## config.mk

```make
export PLATFORM = asap7
export DESIGN_NAME = mac_accumulator
export DESIGN_NICKNAME = d
export VERILOG_FILES = /design/src/rtl/mac_accumulator.sv
export SDC_FILE = /design/constraint.sdc
export NUM_CORES = 1
export LEC_CHECK = 0
export ABC_AREA = 0
export CORE_ASPECT_RATIO = 1.5
export CORE_MARGIN = 2
export CORE_UTILIZATION = 60
export CORNER = BC
export DETAILED_ROUTE_END_ITERATION = 16
export DONT_BUFFER_PORTS = 1
export PLACE_DENSITY = 0.78
export SLEW_MARGIN = 20
export SYNTH_ARGS = -nofsm -noshare
export SYNTH_HDL_FRONTEND = slang
export SYNTH_SLANG_ARGS = --single-unit
export TNS_END_PERCENT = 50
```

## constraint.sdc

```tcl
# times in ps, capacitances in fF
create_clock -name clk -period 810 [get_ports clk]
set_clock_uncertainty 5 [all_clocks]
set_input_delay 40.5 -clock clk [delete_from_list [all_inputs] [get_ports clk]]
set_output_delay 40.5 -clock clk [all_outputs]
set_load 0.5 [all_outputs]
```

## src/rtl/mac_accumulator.sv

```systemverilog
// Neuron accumulator: bias + sum of N_IN signed products with saturation,
// then a ReLU with a high clip onto an OUT_W-bit result behind a valid/ready handshake.
module mac_accumulator #(
    parameter int BITS  = 32,
    parameter int N_IN  = 4,
    parameter int ACC_W = BITS + 24,
    parameter int OUT_W = 32
) (
    input  logic                    clk,
    input  logic                    rstn,
    input  logic                    start,
    input  logic signed [31:0]      bias,
    input  logic                    prod_valid,
    input  logic signed [BITS+16:0] prod,
    output logic                    prod_ready,
    output logic signed [OUT_W-1:0] y,
    output logic                    out_valid,
    input  logic                    out_ready,
    output logic                    busy,
    output logic                    ovf
);

    typedef enum logic [1:0] {IDLE, ACC, FINAL, OUT} state_t;

    localparam int CNT_W = (N_IN > 1) ? $clog2(N_IN) : 1;
    localparam logic [CNT_W-1:0] CNT_LAST = CNT_W'(N_IN - 1);
    localparam logic signed [ACC_W-1:0] ACC_MAX = {1'b0, {(ACC_W-1){1'b1}}};
    localparam logic signed [ACC_W-1:0] ACC_MIN = {1'b1, {(ACC_W-1){1'b0}}};
    localparam logic signed [ACC_W-1:0] Y_MAX   = {{(ACC_W-OUT_W+1){1'b0}}, {(OUT_W-1){1'b1}}};

    state_t                  state;
    logic signed [ACC_W-1:0] acc;
    logic [CNT_W-1:0]        cnt;

    // One guard bit: overflow shows up as the top two bits disagreeing.
    logic signed [ACC_W:0] sum;
    logic                  sat_hi, sat_lo;
    logic signed [ACC_W-1:0] acc_next;

    always_comb begin
        sum      = (ACC_W+1)'(acc) + (ACC_W+1)'(prod);
        sat_hi   = ~sum[ACC_W] &  sum[ACC_W-1];
        sat_lo   =  sum[ACC_W] & ~sum[ACC_W-1];
        acc_next = sat_hi ? ACC_MAX : (sat_lo ? ACC_MIN : sum[ACC_W-1:0]);
    end

    assign prod_ready = (state == ACC);
    assign busy       = (state != IDLE);

    always_ff @(posedge clk or negedge rstn) begin
        if (!rstn) begin
            state     <= IDLE;
            acc       <= '0;
            cnt       <= '0;
            y         <= '0;
            ovf       <= 1'b0;
            out_valid <= 1'b0;
        end else begin
            case (state)
                IDLE: if (start) begin
                    acc   <= ACC_W'(bias);
                    cnt   <= '0;
                    ovf   <= 1'b0;
                    state <= ACC;
                end
                ACC: if (prod_valid) begin
                    acc <= acc_next;
                    cnt <= cnt + 1'b1;
                    if (sat_hi || sat_lo) ovf <= 1'b1;
                    if (cnt == CNT_LAST) state <= FINAL;
                end
                FINAL: begin
                    if (acc < 0) begin
                        y <= '0;
                    end else if (acc > Y_MAX) begin
                        y   <= Y_MAX[OUT_W-1:0];
                        ovf <= 1'b1;
                    end else begin
                        y <= acc[OUT_W-1:0];
                    end
                    out_valid <= 1'b1;
                    state     <= OUT;
                end
                OUT: if (out_ready) begin
                    out_valid <= 1'b0;
                    state     <= IDLE;
                end
                default: state <= IDLE;
            endcase
        end
    end

endmodule

```

==> results of run 1 <==
cell type report:
cell class	count	area [um^2]	share of cell area [%]
sequential	93	35.3	24.1
multi-input combinational	838	92.0	63.0
tie	94	4.11	2.82
timing repair buffer	40	3.16	2.17
inverter	129	5.72	3.91
tap	134	3.91	2.68
clock buffer	10	1.15	0.789
clock inverter	6	0.744	0.509
worst max-delay path, stage by stage (launching register included):
cell and delay, ps:
DFFASRHQNx1 47, XNOR2x2 26, AND2x2 19, AND3x1 18, AO21x1 19, AO221x2 29
AOI221x1 23, OA21x2 29, OR4x1 26, OA211x2 29, FAx1 82, OR2x2 66
NAND2x1 92, OR4x1 23, AND3x1 22, INVx1 7, OR3x1 18, AO32x1 21
power by group through the flow:
stage | sequential (mW) | clock (mW) | combinational, mW
floorplan | 0.383 | 0 | 1.27
global placement | 0.414 | 0 | 1.36
detailed placement | 0.415 | 0 | 1.37
CTS | 0.409 | 0.108 | 1.39
global route | 0.417 | 0.114 | 1.44
finish | 0.411 | 0.108 | 1.39
state kept, by name (all words and copies together) (netlist names):
name and flops:
state 2, cnt 2, ovf 1, out_valid 1, y 31, acc 56
worst max-delay path by stage:
stage | from | endpoint | slack, ps | cells past startpoint
after floorplan | acc[6]$_DFFE_PN0P_ | acc[10]$_DFFE_PN0P_ | 321 | 17
after detailed placement | acc[6]$_DFFE_PN0P_ | acc[53]$_DFFE_PN0P_ | 206 | 17
after global placement | acc[6]$_DFFE_PN0P_ | acc[53]$_DFFE_PN0P_ | 216 | 17
after CTS | acc[6]$_DFFE_PN0P_ | acc[53]$_DFFE_PN0P_ | 202 | 17
final | acc[6]$_DFFE_PN0P_ | acc[53]$_DFFE_PN0P_ | 183 | 17
after global routing | acc[4]$_DFFE_PN0P_ | acc[53]$_DFFE_PN0P_ | 168 | 17
cell families after synthesis:
group                    Yosys count  share of synthesized area (%)
adder cells (fa/ha/maj)           26                           2.60
AND/OR/NAND/NOR                  286                           18.9
AO/OA/AOI/OAI                    431                           34.4
other                              2                         0.0638
buffers and inverters            183                           7.10
flip-flops                        93                           25.7
XOR/XNOR                          95                           11.2
cell usage in the layout, fill, tap and decap left out, types with 3 or more instances in the layout:
cell type	n
AO21x2	5
AND4x1	16
OR3x1	18
OA211x2	91
OA21x2	33
OAI21x1	26
INVx3	3
AO31x2	4
DFFASRHQNx1	93
NAND2x1	34
MAJx2	24
XOR2x2	24
AOI22x1	3
XNOR2x1	6
AO32x1	8
INVx1	126
AO21x1	187
AO221x1	22
BUFx4	9
AOI221x1	3
XNOR2x2	65
AND5x1	3
OA222x2	4
OR4x1	10
AO22x1	11
OR2x2	25
AOI21x1	18
NOR3x1	3
TIEHIx1	93
AOI211x1	3
AND3x1	54
NAND3x1	3
NOR2x1	12
AND2x2	106
BUFx2	37
per-layer routing:
metal / global-route usage, % / routed length [um]
M7: 0 / 1
M6: 0 / 0
M5: 4.02 / 182
M4: 4.02 / 419
M3: 25.5 / 1880
M2: 20.2 / 995
==> flow_summary.toml, run 1 <==
[layout]
final_area_um2 = 146
areaGrowthSynthToFinish_pct = 6.55
final_nets = 1293
final_layout_size_suffix_gt1_share_pct = 37.4
diodes = 0
final_core_util_pct = 65.9
finalNonFillerCells = 1344
fillers = 1264

[critical_path]
criticalPathCategory = "register to register"
critPathArrivalTime_ps = 670
ff2ff_path_depth = 17
critPathCaptureType = "register"
worstReg2RegStart = "acc[6]$_DFFE_PN0P_"
worstPathRequired_ps = 854
regToRegSetupSlack_ps = 183
worstReg2RegEnd = "acc[53]$_DFFE_PN0P_"
start_kind = "register"
path_max_fanout = 37

[flow_run]
drv_cap = 0

[power_and_ir_drop]
power_density_nw_per_um2 = 13100
p_comb_share_pct = 72.9
p_int_mw = 1.09
power.total_mw = 1.91
swShare_pct = 42.9
pwr-share-seq_pct = 21.5
p_switching_mw = 0.821
power.leakage_nw = 83.0
pwr-share-clk_pct = 5.7
vdd_drop_max_mv = 3.09

[route]
wl_per_cell_um = 2.58
vias = 11100
routed_wl_um = 3470
drt_iter0_drc = 339
ant_nets = 0
drc = 0
first_pass_iters = 4
routed_via_density = 8.24

[grt]
grt_first_pass_wirelength_um = 5230
grt_use_total_pct = 11.2
grt_pass1_vias = 10000
overflow = 0
grt_max_degree = 94

[sta]
finalSetupViolations = 0
finalCritPeriodShare_pct = 77.4
slew_headroom_pct = 33.3
worst_pin_slew_ps = 213
slew_violations = 0
fin_hold_ws_ps = 2.44
tns_ps = 0
rsz0062_at_grt = "false"
hold_viol_final = 0
layout_min_cycle_time_ps = 627
fmaxAchievable_mhz = 1600
worst_slack_ps = 183

[synthesis]
yosysMostFrequentCell = "AO21x1"
synthTopCellsByArea = "DFFASRHQNx1, AO21x1, OA211x2, XNOR2x2, AND2x2"
synthTopCellsByCount = "AO21x1, INVx1, AND2x2"
ys_seq_elements = 93
yosysWarningCount = 1
syn-instance-count = 1116
yosysTopAreaCell = "DFFASRHQNx1"
synth.cell_area_um2 = 137
yosysTopAreaCellShare_pct = 25.7
netlist-cell-type-count = 48
seq_area_frac_synth_pct = 25.7
synth_area_per_cell_um2 = 0.123
synth-main-ff-cell = "DFFASRHQNx1"
ys_async_sr_fraction_pct = 100

[place]
place.gp.congestion = 0.623
place_area_um2 = 141
io_buffers = 0
hpwl_um = 2620
dp.cells = 1290
pre_cts_ws_ps = 206

[clock_tree]
cts_buffer_depth = 2
clock_latency_ps = 52
cts_num_sinks = 93
cts_root_buf = "BUFx4"
cts_tree = "done"
h-tree-depth = 3
numCtsBuffers = 9
postCtsSetupBuffers = 0
path_clk_slew_ps = 24
hold_buffers = 33

[hold_path]
whs_endpoint = "acc[52]$_DFFE_PN0P_"
worstHoldPathCells = 3
hold_path_class = "primary input to register"
hp-start = "prod[48]"

[floorplanning]
coreArea_um2 = 222
fp.dieH_um = 22.5
die_area_um2 = 368
ios = 122
fp-row-count = 67
die_w_um = 16.3
start_util_pct = 61.8

[run_status]
status = "completed"
Note: power is estimated with default switching activity, not from simulation.
==> run 2, diff against run 1 <==
==> constraint.sdc (replaced) <==
# times in ps, capacitances in fF
create_clock -name clk -period 608 [get_ports clk]
set_clock_uncertainty 5 [all_clocks]
set_input_delay 30.4 -clock clk [delete_from_list [all_inputs] [get_ports clk]]
set_output_delay 30.4 -clock clk [all_outputs]
set_load 0.5 [all_outputs]
==> flow_summary.toml, run 2 (synthesis gave the netlist of run 1 again) <==
[run_status]
status = "completed"

[place]
io_buffers = 0
place.gp.congestion = 0.607
pre_cts_ws_ps = 89.1
hpwl_um = 2690

[layout]
top_register = "acc"
final_layout_size_suffix_gt1_share_pct = 39.2
biggestRegsByFlops = "acc x56, y x31"
final_cell_mix = "AO21x1, INVx1, AND2x2"
areaGrowthSynthToFinish_pct = 8.38
final_nets = 1329
diodes = 0
layout_commonest_cell = "AO21x1"
largest_register_ffs = 56

[sta]
finalSetupViolations = 0
fmaxAchievable_mhz = 1910
layout_min_cycle_time_ps = 524
slew_violations = 0
finalCritPeriodShare_pct = 86.1
hold_viol_final = 0
worst_pin_slew_ps = 201
slew_headroom_pct = 37.2
rsz0062_at_grt = "false"
worst_slack_ps = 84.5
tns_ps = 0

[critical_path]
ff2ff_path_depth = 17
path_max_fanout = 29
start_kind = "register"
worstPathRequired_ps = 652
criticalPathCategory = "register to register"
critPathArrivalTime_ps = 568
worstReg2RegStart = "acc[6]$_DFFE_PN0P_"
crit_start = "acc[6]$_DFFE_PN0P_"
critPathCaptureType = "register"

[floorplanning]
ios = 122
die_area_um2 = 368
fp-row-count = 67
fp.dieH_um = 22.5
die_w_um = 16.3
coreArea_um2 = 222
start_util_pct = 61.8

[grt]
busiest_layer = "M3"
grt_pass1_vias = 10300
m2_usage_pct = 21.1
m3_usage_pct = 26.5
grt_use_m4_pct = 4.23
overflow = 0
grt_max_degree = 62
grt_first_pass_wirelength_um = 5440
grt_use_total_pct = 11.6

[power_and_ir_drop]
power_density_nw_per_um2 = 17300
power.leakage_nw = 84.4
power.total_mw = 2.57
vdd_drop_max_mv = 3.61

[route]
routed_via_density = 8.21
drc = 0
drt_iter0_drc = 474
ant_nets = 0
first_pass_iters = 4
routed_wl_um = 3620
wl_per_cell_um = 2.63
vias = 11300

[clock_tree]
cts_root_buf = "BUFx4"
h-tree-depth = 3
numCtsBuffers = 9
cts_tree = "done"
path_clk_slew_ps = 26
cts_num_sinks = 93
cts_buffer_depth = 2
clock_latency_ps = 54
postCtsSetupBuffers = 0
hold_buffers = 59

[hold_path]
hold_path_class = "primary input to asynchronous set/reset pin"

[flow_run]
drv_cap = 0
-- run 2: cell count changes in the layout (fill, tap and decap cells not counted), sizes merged --
| cell | delta |
|---|---|
| BUF | +35 |
| INV | +1 |
-- run 2: metrics by stage --
stage	util (%)	hold WS, ps	instance area (um^2)	instances
detailed placement	63.8	15.8	141	1294
floorplan	-	8.50	141	1208
CTS	66.6	0.323	148	1369
finish	67.0	0.272	149	1380
global route	67.0	0.0718	149	1380
global placement	63.8	16.4	141	1294
-- run 2: final cells by class --
type	instances	area (um^2)
multi-input combinational	838	92.0
fill	1270	73.2
sequential	93	35.3
timing repair buffer	76	5.73
inverter	129	5.72
tie	94	4.11
tap	134	3.91
clock buffer	9	0.919
clock inverter	7	0.919
-- run 2: worst paths after layout --
| kind | to | slack [ps] |
|---|---|---|
| worst max-delay path | acc[11]$_DFFE_PN0P_ | 84 |
| worst min register to register | acc[13]$_DFFE_PN0P_ | 39 |
| worst min-delay path | acc[3]$_DFFE_PN0P_ | 0.3 |
| worst max register to register | acc[11]$_DFFE_PN0P_ | 84 |
| max in group asynchronous | acc[54]$_DFFE_PN0P_ | 524 |
| min in group clk | acc[41]$_DFFE_PN0P_ | 2 |
-- run 2: worst max-delay path, stage by stage, from the launching register on --
cell	delay [ps]
DFFASRHQNx1	48
XNOR2x2	26
AND2x2	19
AND3x1	18
AO21x1	19
AO221x2	29
AOI221x1	22
OA21x2	28
OR4x1	26
OA211x2	29
FAx1	79
AND2x2	35
OR3x1	22
BUFx3	29
INVx1	21
OAI21x1	10
OA211x2	28
AO21x1	17
-- run 2: layer usage --
metal  vias up  wire [um]  share of wire, %
M3         888       1930                53
M4         140        480                13
M5           0        201               5.5
M1        4115          -                 -
M2        6186       1010                28
M7           -          0                 0
M6           0          0                 0
-- run 2: power by group --
part / switching, mW / internal, mW / total, mW / leakage [nW]
clock: 0.0960 / 0.0451 / 0.141 / 1.24
combinational: 0.890 / 0.984 / 1.87 / 72.2
sequential: 0.126 / 0.424 / 0.550 / 11.0
==> run 3, diff against run 2 <==
--- a/config.mk
+++ b/config.mk
@@ -6,7 +6,7 @@
 export NUM_CORES = 1
 export LEC_CHECK = 0
 export ABC_AREA = 0
-export CORE_ASPECT_RATIO = 1.5
+export CORE_ASPECT_RATIO = 1.25
 export CORE_MARGIN = 2
 export CORE_UTILIZATION = 60
 export CORNER = BC
==> flow_summary.toml, run 3 (synthesis gave the netlist of run 1 again) <==
[grt]
grt_first_pass_wirelength_um = 5310
grt_use_total_pct = 11.3
busiest_layer = "M3"
grt_pass1_vias = 10200
overflow = 0
m3_usage_pct = 25.1
grt_use_m4_pct = 3.54
m2_usage_pct = 22.2
grt_max_degree = 71

[route]
first_pass_iters = 6
routed_via_density = 8.30
drt_iter0_drc = 397
ant_nets = 0
routed_wl_um = 3530
vias = 11400
drc = 0
wl_per_cell_um = 2.57
route.layer.m2.wl_um = 1070
wl_m3_um = 1840
wl_m4_um = 444

[flow_run]
drv_cap = 0

[place]
place.gp.congestion = 0.654
place_area_um2 = 141
dp.cells = 1283
hpwl_um = 2610
io_buffers = 0

[floorplanning]
die_w_um = 17.5
fp.dieH_um = 20.9
start_util_pct = 61.9
coreArea_um2 = 221
ios = 122
fp-row-count = 61
die_area_um2 = 366

[layout]
final_nets = 1332
finalNonFillerCells = 1371
areaGrowthSynthToFinish_pct = 8.29
largest_register_ffs = 56
biggestRegsByFlops = "acc x56, y x31"
diodes = 0
final_cell_mix = "AO21x1, INVx1, AND2x2"
layout_commonest_cell = "AO21x1"
top_register = "acc"
final_layout_size_suffix_gt1_share_pct = 39.4
fillers = 1240
final_area_um2 = 148

[sta]
slew_headroom_pct = 39.3
rsz0062_at_grt = "false"
fin_hold_ws_ps = 2.64
tns_ps = 0
worst_pin_slew_ps = 194
fmaxAchievable_mhz = 1790
finalSetupViolations = 0
slew_violations = 0
layout_min_cycle_time_ps = 560
hold_viol_final = 0
finalCritPeriodShare_pct = 92.1

[power_and_ir_drop]
power.leakage_nw = 84.5
power_density_nw_per_um2 = 17200
vdd_drop_max_mv = 4.85
power.total_mw = 2.56

[clock_tree]
cts_tree = "done"
numCtsBuffers = 9
hold_buffers = 60
cts_buffer_depth = 2
postCtsSetupBuffers = 0
cts_root_buf = "BUFx4"
h-tree-depth = 3
clock_latency_ps = 52
path_clk_slew_ps = 24
cts_num_sinks = 93

[critical_path]
slowest_delay_ps = 81
slowest_stage = "FAx1"
start_kind = "register"
regToRegSetupSlack_ps = 48
endpoint = "acc[14]$_DFFE_PN0P_"
critPathCaptureType = "register"
worstReg2RegStart = "acc[6]$_DFFE_PN0P_"
ff2ff_path_depth = 16
critical_path.most_common_cell = "AO21x1"
path_max_fanout = 19
critPathArrivalTime_ps = 602
crit_start = "acc[6]$_DFFE_PN0P_"
criticalPathCategory = "register to register"
worstReg2RegEnd = "acc[14]$_DFFE_PN0P_"
worstPathRequired_ps = 651
cp_cell_sequence = "XNOR2x2 > AND2x2 > AND3x1 > AO21x1 > AO221x2 > AOI221x1 > OA21x2 > OR4x1 > OA211x2 > FAx1 > AND2x2 > OR3x1 > BUFx3 > AO21x1 > OA211x2 > AO21x1"

[run_status]
status = "completed"

[hold_path]
hold_path_class = "primary input to register"
hp-start = "prod[44]"
==> run 3: cell types whose count changed in the layout (fill, tap and decap cells not counted) <==
cell / previous run / this run
INVx4: 4 / 1
BUFx2: 69 / 71
INVx3: 0 / 2
BUFx3: 6 / 7
INVx5: 3 / 4
==> run 3: power breakdown <==
| part | internal [mW] | leakage [nW] | total (mW) | switching, mW |
|---|---|---|---|---|
| combinational | 0.986 | 72.3 | 1.87 | 0.885 |
| clock | 0.0451 | 1.22 | 0.140 | 0.0949 |
| sequential | 0.424 | 11.0 | 0.548 | 0.124 |
| total | 1.45 | 84.5 | 2.56 | 1.10 |
==> run 3: how the worst min path moves through the flow <==
stage	depth (start not counted)	to
after floorplan	0	acc[0]$_DFFE_PN0P_
after detailed placement	0	acc[46]$_DFFE_PN0P_
final	3	acc[44]$_DFFE_PN0P_
after CTS	3	acc[11]$_DFFE_PN0P_
after global routing	3	acc[15]$_DFFE_PN0P_
after global placement	0	acc[52]$_DFFE_PN0P_
==> run 3: through the flow <==
stage,setup WS (ps),utilization [%]
after floorplan,119,-
after global placement,68.3,63.8
after detailed placement,58.0,63.8
after CTS,52.4,66.6
after global routing,36.6,67.0
final,48.2,67.0
==> run 3: critical path: cells and delay by family (launching register included) <==
kind	cells	cell delay [ps]
AOI/OAI and AO/OA	8	191
and+or+nand+nor	5	160
adders and majority gates	1	81
DFF	1	47
buffers and inverters	1	37
xor gates and xnor gates	1	26
==> run 3: area by class of cell <==
cell class                 count  area (um^2)  share of cell area [%]
inverter                     129         5.72                    3.85
clock buffer                   9        0.919                   0.619
timing repair buffer          79         5.96                    4.02
sequential                    93         35.3                    23.8
clock inverter                 7        0.904                   0.609
tap                          122         3.56                    2.40
multi-input combinational    838         92.0                    62.0
tie                           94         4.11                    2.77
==> run 3: layer usage <==
metal | vias to the layer above | share of wire [%]
M3 | 895 | 52
M6 | 2 | 0
M5 | 2 | 5.0
M2 | 6218 | 30
M1 | 4122 | -
M4 | 136 | 13
M7 | - | 0.11
